--- src/rtl/fft16_pkg.sv ---
// Shared constants and types for the 16-point FFT datapath and its output-side helpers.
package fft16_pkg;

    localparam int N_BINS        = 16;
    localparam int BIN_W         = 4;
    localparam int WORD_SIZE_DEF = 16;
    localparam int FRACTION_DEF  = 8;

    typedef enum logic {
        IDLE   = 1'b0,
        STREAM = 1'b1
    } state_t;

    typedef struct packed {
        logic signed [WORD_SIZE_DEF-1:0] re;
        logic signed [WORD_SIZE_DEF-1:0] im;
    } cplx_t;

endpackage

--- src/rtl/fft16_bin_streamer_if.sv ---
// Per-bin output stream of the bin streamer, one beat per valid/ready handshake.
interface fft16_bin_streamer_if #(
    parameter int WORD_SIZE = 16
);
    // A beat transfers on a rising edge where o_valid && i_ready; while o_valid is
    // high and i_ready is low every payload signal holds, and o_valid only falls
    // after a transfer (or on reset).
    logic                        o_valid;
    logic                        i_ready;
    logic signed [WORD_SIZE-1:0] o_re;
    logic signed [WORD_SIZE-1:0] o_im;
    logic        [WORD_SIZE:0]   o_mag;
    logic        [3:0]           o_bin;
    logic                        o_last;

    modport master (
        output o_valid, o_re, o_im, o_mag, o_bin, o_last,
        input  i_ready
    );

    modport slave (
        input  o_valid, o_re, o_im, o_mag, o_bin, o_last,
        output i_ready
    );

endinterface

--- src/rtl/fft16_bin_streamer_abs_sum.sv ---
// L1 magnitude |re|+|im| of one complex word, exact for the most negative input.
module fft_abs_sum #(
    parameter int W = 16
) (
    input  logic [W-1:0] re_i,
    input  logic [W-1:0] im_i,
    output logic [W:0]   mag_o
);

    logic [W-1:0] abs_re;
    logic [W-1:0] abs_im;

    // Treated as unsigned, the negation of 2^(W-1) is 2^(W-1) itself.
    assign abs_re = re_i[W-1] ? (~re_i + 1'b1) : re_i;
    assign abs_im = im_i[W-1] ? (~im_i + 1'b1) : im_i;
    assign mag_o  = {1'b0, abs_re} + {1'b0, abs_im};

endmodule

--- src/rtl/fft16_bin_streamer.sv ---
// Captures the 16 FFT bins on a done pulse and streams them one bin per handshake.
module fft16_bin_streamer
    import fft16_pkg::*;
#(
    parameter int WORD_SIZE = WORD_SIZE_DEF,
    parameter int FRACTION  = FRACTION_DEF
) (
    input  logic                          i_clk,
    input  logic                          i_rst_n,
    input  logic [N_BINS*WORD_SIZE-1:0]   i_bins_re,
    input  logic [N_BINS*WORD_SIZE-1:0]   i_bins_im,
    input  logic                          i_FFT_cycle_done,
    fft16_bin_streamer_if.master          strm,
    output logic                          o_busy,
    output logic                          o_overrun,
    input  logic                          i_clr_overrun,
    output state_t                        o_state_dbg
);

    if (FRACTION > WORD_SIZE) begin : g_bad_fraction
        $error("FRACTION must not exceed WORD_SIZE");
    end

    state_t                 state_q, state_d;
    logic [BIN_W-1:0]       idx_q, idx_d;
    logic                   overrun_q, overrun_d;
    logic [WORD_SIZE-1:0]   re_q [N_BINS];
    logic [WORD_SIZE-1:0]   im_q [N_BINS];
    logic                   handshake, at_last, capture, drop;

    assign handshake = (state_q == STREAM) && strm.i_ready;
    assign at_last   = (idx_q == BIN_W'(N_BINS - 1));
    // A done pulse is only accepted when the bank is free or frees up this very cycle.
    assign capture   = i_FFT_cycle_done && ((state_q == IDLE) || (handshake && at_last));
    assign drop      = i_FFT_cycle_done && (state_q == STREAM) && !(handshake && at_last);

    always_ff @(posedge i_clk or negedge i_rst_n) begin
        if (!i_rst_n) begin
            state_q   <= IDLE;
            idx_q     <= '0;
            overrun_q <= 1'b0;
        end else begin
            state_q   <= state_d;
            idx_q     <= idx_d;
            overrun_q <= overrun_d;
        end
    end

    always_ff @(posedge i_clk or negedge i_rst_n) begin
        if (!i_rst_n) begin
            for (int k = 0; k < N_BINS; k++) begin
                re_q[k] <= '0;
                im_q[k] <= '0;
            end
        end else if (capture) begin
            for (int k = 0; k < N_BINS; k++) begin
                re_q[k] <= i_bins_re[k*WORD_SIZE +: WORD_SIZE];
                im_q[k] <= i_bins_im[k*WORD_SIZE +: WORD_SIZE];
            end
        end
    end

    always_comb begin
        state_d   = state_q;
        idx_d     = idx_q;
        overrun_d = overrun_q;
        case (state_q)
            IDLE:   if (i_FFT_cycle_done) state_d = STREAM;
            STREAM: if (handshake && at_last && !i_FFT_cycle_done) state_d = IDLE;
            default: state_d = IDLE;
        endcase
        if (capture) begin
            idx_d = '0;
        end else if (handshake) begin
            idx_d = idx_q + 1'b1;
        end
        if (drop) begin
            overrun_d = 1'b1;
        end else if (i_clr_overrun) begin
            overrun_d = 1'b0;
        end
    end

    fft_abs_sum #(.W(WORD_SIZE)) u_abs_sum (
        .re_i  (re_q[idx_q]),
        .im_i  (im_q[idx_q]),
        .mag_o (strm.o_mag)
    );

    always_comb begin
        strm.o_valid = (state_q == STREAM);
        strm.o_re    = re_q[idx_q];
        strm.o_im    = im_q[idx_q];
        strm.o_bin   = idx_q;
        strm.o_last  = at_last;
        o_busy       = (state_q == STREAM);
        o_overrun    = overrun_q;
        o_state_dbg  = state_q;
    end

endmodule
--- src/flat_wrapper.sv ---
// flat-port wrapper written by rule: the top's interface ports become plain ports
module fft16_bin_streamer_flat import fft16_pkg::*;
#(
    parameter int WORD_SIZE = WORD_SIZE_DEF,
    parameter int FRACTION  = FRACTION_DEF
)
  (i_clk, i_rst_n, i_bins_re, i_bins_im, i_FFT_cycle_done, o_busy, o_overrun, i_clr_overrun, o_state_dbg, strm_o_valid, strm_o_re, strm_o_im, strm_o_mag, strm_o_bin, strm_o_last, strm_i_ready);
  fft16_bin_streamer_if #(.WORD_SIZE(WORD_SIZE)) strm_i ();
  input  logic i_clk;
  input  logic i_rst_n;
  input  logic [N_BINS*WORD_SIZE-1:0] i_bins_re;
  input  logic [N_BINS*WORD_SIZE-1:0] i_bins_im;
  input  logic i_FFT_cycle_done;
  output logic o_busy;
  output logic o_overrun;
  input  logic i_clr_overrun;
  output state_t o_state_dbg;
  output wire logic [$bits(strm_i.o_valid)-1:0] strm_o_valid;
  output wire logic [$bits(strm_i.o_re)-1:0] strm_o_re;
  output wire logic [$bits(strm_i.o_im)-1:0] strm_o_im;
  output wire logic [$bits(strm_i.o_mag)-1:0] strm_o_mag;
  output wire logic [$bits(strm_i.o_bin)-1:0] strm_o_bin;
  output wire logic [$bits(strm_i.o_last)-1:0] strm_o_last;
  input wire logic [$bits(strm_i.i_ready)-1:0] strm_i_ready;
  assign strm_o_valid = strm_i.o_valid;
  assign strm_o_re = strm_i.o_re;
  assign strm_o_im = strm_i.o_im;
  assign strm_o_mag = strm_i.o_mag;
  assign strm_o_bin = strm_i.o_bin;
  assign strm_o_last = strm_i.o_last;
  assign strm_i.i_ready = strm_i_ready;
  fft16_bin_streamer #(.WORD_SIZE(WORD_SIZE), .FRACTION(FRACTION)) u_core (.i_clk(i_clk), .i_rst_n(i_rst_n), .i_bins_re(i_bins_re), .i_bins_im(i_bins_im), .i_FFT_cycle_done(i_FFT_cycle_done), .strm(strm_i), .o_busy(o_busy), .o_overrun(o_overrun), .i_clr_overrun(i_clr_overrun), .o_state_dbg(o_state_dbg));
endmodule
--- config.mk ---
export PLATFORM = asap7
export DESIGN_NAME = fft16_bin_streamer_flat
export DESIGN_NICKNAME = d
export VERILOG_FILES = /design/src/rtl/fft16_pkg.sv /design/src/rtl/fft16_bin_streamer_if.sv /design/src/rtl/fft16_bin_streamer_abs_sum.sv /design/src/rtl/fft16_bin_streamer.sv /design/src/flat_wrapper.sv
export SDC_FILE = /design/constraint.sdc
export NUM_CORES = 1
export LEC_CHECK = 0
export BUFFER_PORTS_ARGS = -buffer_cell BUFx4_ASAP7_75t_R
export CORE_ASPECT_RATIO = 0.8
export CORE_MARGIN = 1
export CORE_UTILIZATION = 57
export CORNER = BC
export CTS_CLUSTER_DIAMETER = 40
export DETAILED_ROUTE_END_ITERATION = 8
export GPL_TIMING_DRIVEN = 1
export PLACE_DENSITY = 0.82
export SLEW_MARGIN = 20
export SYNTH_ARGS = -nofsm -noshare
export SYNTH_HDL_FRONTEND = slang
export SYNTH_SLANG_ARGS = --single-unit
--- constraint.sdc ---
# times in ps, capacitances in fF
create_clock -name i_clk -period 486 [get_ports i_clk]
set_input_delay 48.6 -clock i_clk [delete_from_list [all_inputs] [get_ports i_clk]]
set_output_delay 48.6 -clock i_clk [all_outputs]
set_load 1 [all_outputs]
# Word-level counts from Yosys, hierarchy flattened
# Cells that the tools add are included.
# Widths: inputs -> output; s select.
classes:
  n_addsub: 4
  mul: 0
  n_div: 0
  order_cmp: 1
  eq_ne: 1
  n_shift: 0
  muxes: 15
  n_bitwise: 4
  reduce_logical: 11
op_table:
  columns: ["op", "count"]
  rows:
  - ["$bmux 16 s4", 2]
  - ["$mux 16", 6]
  - ["$add 16x1->16 const B", 2]
  - ["$not 16->16", 2]
  - ["$add 16x16->17", 1]
  - ["$mux 4", 2]
  - ["$logic_and 1x1->1", 6]
  - ["$ge 5x5->1 const B", 1]
  - ["$not 4->5", 1]
  - ["$add 4x1->4 const B", 1]
  - ["$eq 4x4->1 const B", 1]
  - ["$mux 1", 4]
  - ["$reduce_bool 2->1", 2]
  - ["$logic_not 1->1", 2]
  - ["$pmux 1 s2", 1]
  - ["$logic_or 1x1->1", 1]
  - ["$not 1->1", 1]
totals:
  ff_bits: 518
  latch_bits: 0
  ram_bits: 0
  mem_bits_ro: 0
  inputBits: 517
  word_cells: 71
  mem_count: 0

# Longest topological paths before layout
depth:
  word_depth: 8
  ltp_mapped: 17

# Modules after synthesis
# Synthesis repeated with hierarchy kept, for this count alone.
unflattened:
  hier_cells: 2854
  hier_area_um2: 414.436
modules_own_cells:
  columns: ["module", "n_inst", "cells_each", "area_per_inst_um2", "seq_area_each_um2"]
  rows:
  - ["fft16_bin_streamer", 1, 2635, 388.528, 196.363]
  - ["fft_abs_sum", 1, 219, 25.909, 0.000]

# Worst setup path after synthesis
# Ideal clock, no wire load.
synth_timing:
  kind: "flip-flop to output port"
  start: "register u_core.idx_q[0], in the netlist u_core.strm.o_bin[0]"
  end: "output strm_o_mag[13]"
  arrival_time_ps: 408.3
  required_ps: 437.4
  setup_slack_ps: 29.1
  path_stages_with_launch: 15
  path_cell_list: "DFFASRHQNx1 > BUFx6f > BUFx3 > BUFx3 > OA211x2 > OA21x2 > AO21x1 > OR5x1 > OR5x1 > OA21x2 > XOR2x2 > MAJx2 > AO221x1 > OA211x2 > XOR2x2"
synth_via:
  elab_chain_len: 8
  word_cells_on_any_way: 14
  classes_between: "add/sub (3); mux (8); bitwise (3)"
synth_rtl:
  columns: ["item", "line_no", "rtl"]
  rows:
  - ["from (decl)", "fft16_bin_streamer.sv:25", "logic [BIN_W-1:0] idx_q, idx_d;"]
  - ["from (signal assigned)", "fft16_bin_streamer.sv:44", "idx_q <= idx_d;"]
  - ["$not 4->5 (not written as such) (*)", "fft16_bin_streamer.sv:85, fft16_bin_streamer.sv:86", null]
  - ["$bmux 16 s4 (on tied branches)", "fft16_bin_streamer.sv:85, fft16_bin_streamer.sv:86", null]
  - ["$mux 16 (on tied branches) (2 in a row)", "fft16_bin_streamer.sv:85, fft16_bin_streamer.sv:86", null]
  - ["$not 16->16 (on tied branches)", "fft16_bin_streamer_abs_sum.sv:14, fft16_bin_streamer_abs_sum.sv:15", null]
  - ["$add 16x1->16 (on tied branches)", "fft16_bin_streamer_abs_sum.sv:14, fft16_bin_streamer_abs_sum.sv:15", null]
  - ["$mux 16 (on tied branches)", "fft16_bin_streamer_abs_sum.sv:14, fft16_bin_streamer_abs_sum.sv:15", null]
  - ["$add 16x16->17 (*)", "fft16_bin_streamer_abs_sum.sv:16", "assign mag_o = {1'b0, abs_re} + {1'b0, abs_im};"]
  - ["to (decl)", "flat_wrapper.sv:21", "output wire logic [$bits(strm_i.o_mag)-1:0] strm_o_mag;"]
# Every way passes the cells marked *; elsewhere a longest branch is shown, timed or not. The select of a mux whose other input is x is not followed.

# Worst setup path after layout
layout_timing:
  start: "register u_core.idx_q[0], in the netlist u_core.strm.o_bin[0]"
  end: "output strm_o_mag[11]"
# Same word-level chain as after synthesis.

==> impl_metrics.py <==
metrics = {
    "worst_setup_path": {
        "ff2ff_setup_slack_ps": 63,
        "path_delay_family": "compound AO/OA/AOI/OAI gates",
        "critPathMaxStageDelay_ps": 43,
        "cp-end-kind": "output port",
        "path_max_fanout": 7,
        "path_class": "reg2out",
        "r2r-end": "u_core.im_q[173]",
        "rr_worst_depth": 9,
        "worst-path-buf-inv": 6,
        "r2r_start": "u_core.strm.o_bin[1]",
        "cp_common_cell": "BUFx6f",
        "cp.arrival_ps": 504,
        "start_kind": "register",
        "path_depth": 17,
        "crit_chain": "BUFx6f > BUFx12f > BUFx6f > OA21x2 > OA33x2 > OA211x2 > OR5x2 > BUFx6f > OA33x2 > XNOR2x2 > BUFx3 > XNOR2x2 > AOI211x1 > AO211x2 > AO22x2 > XOR2x2 > BUFx4",
        "cp.required_ps": 437,
        "crit_slowest_cell": "DFFASRHQNx1",
    },
    "outcome": {
        "status": "finished, violations left",
        "violations": "negative setup slack",
    },
    "floorplanning": {
        "die_x_um": 32.2,
        "fp.dieH_um": 26.2,
        "core_region_area_um2": 725,
        "pin_count": 575,
        "initial_core_util": 0.575,
        "row_count": 89,
        "die_area_um2": 844,
    },
    "logic_synthesis": {
        "ys_seq_elements": 518,
        "synth_seq_area_share": 0.471,
        "syn_inst": 2946,
        "syn_area_per_cell_um2": 0.141,
        "syn_area_um2": 417,
        "ys.warnings.count": 1,
        "ys.flop_type": "DFFASRHQNx1",
        "async_flop_share": 1.00,
        "ys_types": 45,
    },
    "route": {
        "ant_nets": 0,
        "vias": 39400,
        "wl_per_cell_um": 2.83,
        "drtIter0Drc": 1384,
        "viasPerCell": 7.73,
        "routed_wl_um": 14400,
        "first_pass_iters": 6,
        "drc": 0,
    },
    "global_routing": {
        "grt_pass1_vias": 35600,
        "grt_pass1_wl_um": 20700,
        "grt_usage": 0.198,
        "m4_usage": 0.0830,
        "m3_usage": 0.406,
        "grt_max_degree": 116,
        "overflow": 0,
        "grt_busiest_layer": "M2",
        "use_m2": 0.431,
    },
    "timing": {
        "rsz0062_at_grt": "true",
        "finalHoldViolCount": 0,
        "finalCriticalPeriod_ps": 553,
        "fin_crit_sh": 1.14,
        "slew_viol_final": 0,
        "finalSetupViolations": 12,
        "worst_slack_ps": -67.0,
        "tightest_slew_ps": 260,
        "clock.fmax_mhz": 1810,
        "skew_ps": 6.84,
        "max_slew_margin": 0.188,
    },
    "clock_network": {
        "clkSlewWorstSetupHoldPaths_ps": 28,
        "cts_tree": "built",
        "numCtsBuffers": 26,
        "clock_path_buffers": 3,
        "clk_latency_ps": 77,
        "clock_sinks": 518,
        "htree_levels": 1,
        "clockRootBuffer": "BUFx8",
    },
    "pwr": {
        "p_leak_nw": 310,
        "ir_drop_mv": 32.1,
        "p_total_mw": 15.4,
        "power_density_nw_per_um2": 26300,
    },
    "min_path": {
        "hold_path_end": "u_core.re_q[111]",
        "timing.hold.worst_path_depth": 4,
        "hold_path_class": "in2reg",
        "min-delay-start": "i_bins_re[159]",
    },
    "placement": {
        "dp.cells": 4143,
        "dp_hpwl_um": 9210,
        "portBuffers": 574,
        "place_area_um2": 500,
        "gp_congestion": 0.610,
        "place_ws_ps": 3.16,
    },
    "finish": {
        "fin_area_um2": 584,
        "drive_gt1_frac": 0.429,
        "antennaDiodeCount": 0,
        "fin_nets": 5374,
        "layout.cells.non_filler": 5098,
        "area_growth_pct": 40.1,
    },
    "run": {
        "maxCapViolCount": 0,
    },
}
-- cell usage in the layout (no fill, tap or decap), types with 111 or more instances in the layout --
master         n
AND3x1       196
AO21x1       638
BUFx2        857
BUFx3        111
BUFx4        569
DFFASRHQNx1  518
INVx1        189
NAND2x1      178
NOR2x1       362
OA211x2      165
TIEHIx1      518
-- cells in the mapped netlist (11+ instances only) --
master / n / area [um2]
OR2x2: 20 / 1.75
BUFx2: 223 / 16.3
OR3x1: 52 / 4.55
AO21x1: 639 / 55.9
AOI21x1: 11 / 1.28
XOR2x2: 23 / 3.69
AOI22x1: 21 / 3.06
OAI21x1: 16 / 1.87
AND2x2: 99 / 8.66
DFFASRHQNx1: 518 / 196
OA21x2: 39 / 3.98
BUFx3: 15 / 1.31
OA211x2: 165 / 19.2
AND3x1: 199 / 17.4
NOR2x1: 363 / 31.8
AO22x1: 16 / 2.10
INVx1: 190 / 8.31
NAND2x1: 182 / 15.9
XNOR2x2: 29 / 4.65
OR5x1: 13 / 1.52
-- per-stage QoR --
stage	setup TNS [ps]	util	hold slack, ps
after global placement	0	0.690	38.9
after floorplan	0	-	31.7
after CTS	-583	0.800	0.0400
after global routing	-759	0.805	-0.0276
final	-628	0.805	1.12
after detailed placement	0	0.690	40.0
-- area by class of cell --
cell class                      instances  area (um2)
Sequential cell                       518         196
Multi-Input combinational cell       1986         195
Timing Repair Buffer                 1613         144
Fill cell                            2914         141
Tie cell                              518        22.7
Clock buffer                           37        9.59
Inverter                              192        8.57
Tap cell                              223        6.50
Clock inverter                         10        1.68
Timing Repair inverter                  1      0.0875
-- how the worst max path moves through the flow --
stage,from,endpoint,slack (ps)
floorplan,u_core.strm.o_bin[0],strm_o_mag[13],29
global placement,u_core.strm.o_bin[2],strm_o_mag[14],7
detailed placement,u_core.strm.o_bin[2],strm_o_mag[14],3
CTS,u_core.strm.o_bin[0],strm_o_mag[14],-66
global route,u_core.strm.o_bin[0],strm_o_mag[14],-78
finish,u_core.strm.o_bin[0],strm_o_mag[11],-67
-- sequential cells by signal, summed over array words and instances (netlist names) --
name,flops
u_core.re_q,256
u_core.o_overrun,1
u_core.o_busy,1
u_core.im_q,256
u_core.strm.o_bin,4
-- worst reg2reg max path: stages, from the launching register on --
cell         delay (ps)
DFFASRHQNx1          46
BUFx6f               21
BUFx3                30
OR2x2                45
NOR2x1               33
AO21x2               33
AND2x6               42
BUFx24               54
NOR2x1               87
AO21x1               16
-- power breakdown --
group / total [mW] / internal [mW] / switching (mW)
Clock: 1.17 / 0.574 / 0.598
Combinational: 10.8 / 6.03 / 4.76
Sequential: 3.38 / 2.76 / 0.624
-- what timing repair did --
action	4_1_cts	5_1_grt
hold buffers	845	8
setup endpoints to repair	13	14
pin swaps	47	25
cloned	6	5
setup buffers	31	13
gates resized for setup	79	29
hold endpoints to repair	593	8
-- metal layers --
metal	part of all wire	wire (um)
M2	0.27	3910
M3	0.48	6940
M4	0.19	2820
M5	0.051	740
M6	0.0015	22
M7	0.00062	9
-- cells by family after synthesis --
kind of cell             count (synthesis)  synth area share
AND/OR/NAND/NOR                        957             0.205
adder cells (fa/ha/maj)                  9           0.00301
XOR/XNOR                                53            0.0204
other                                    1          0.000105
buffers and inverters                  441            0.0659
AO/OA/AOI/OAI                          967             0.235
flip-flops                             518             0.471
(Power assumes the default switching activity.)
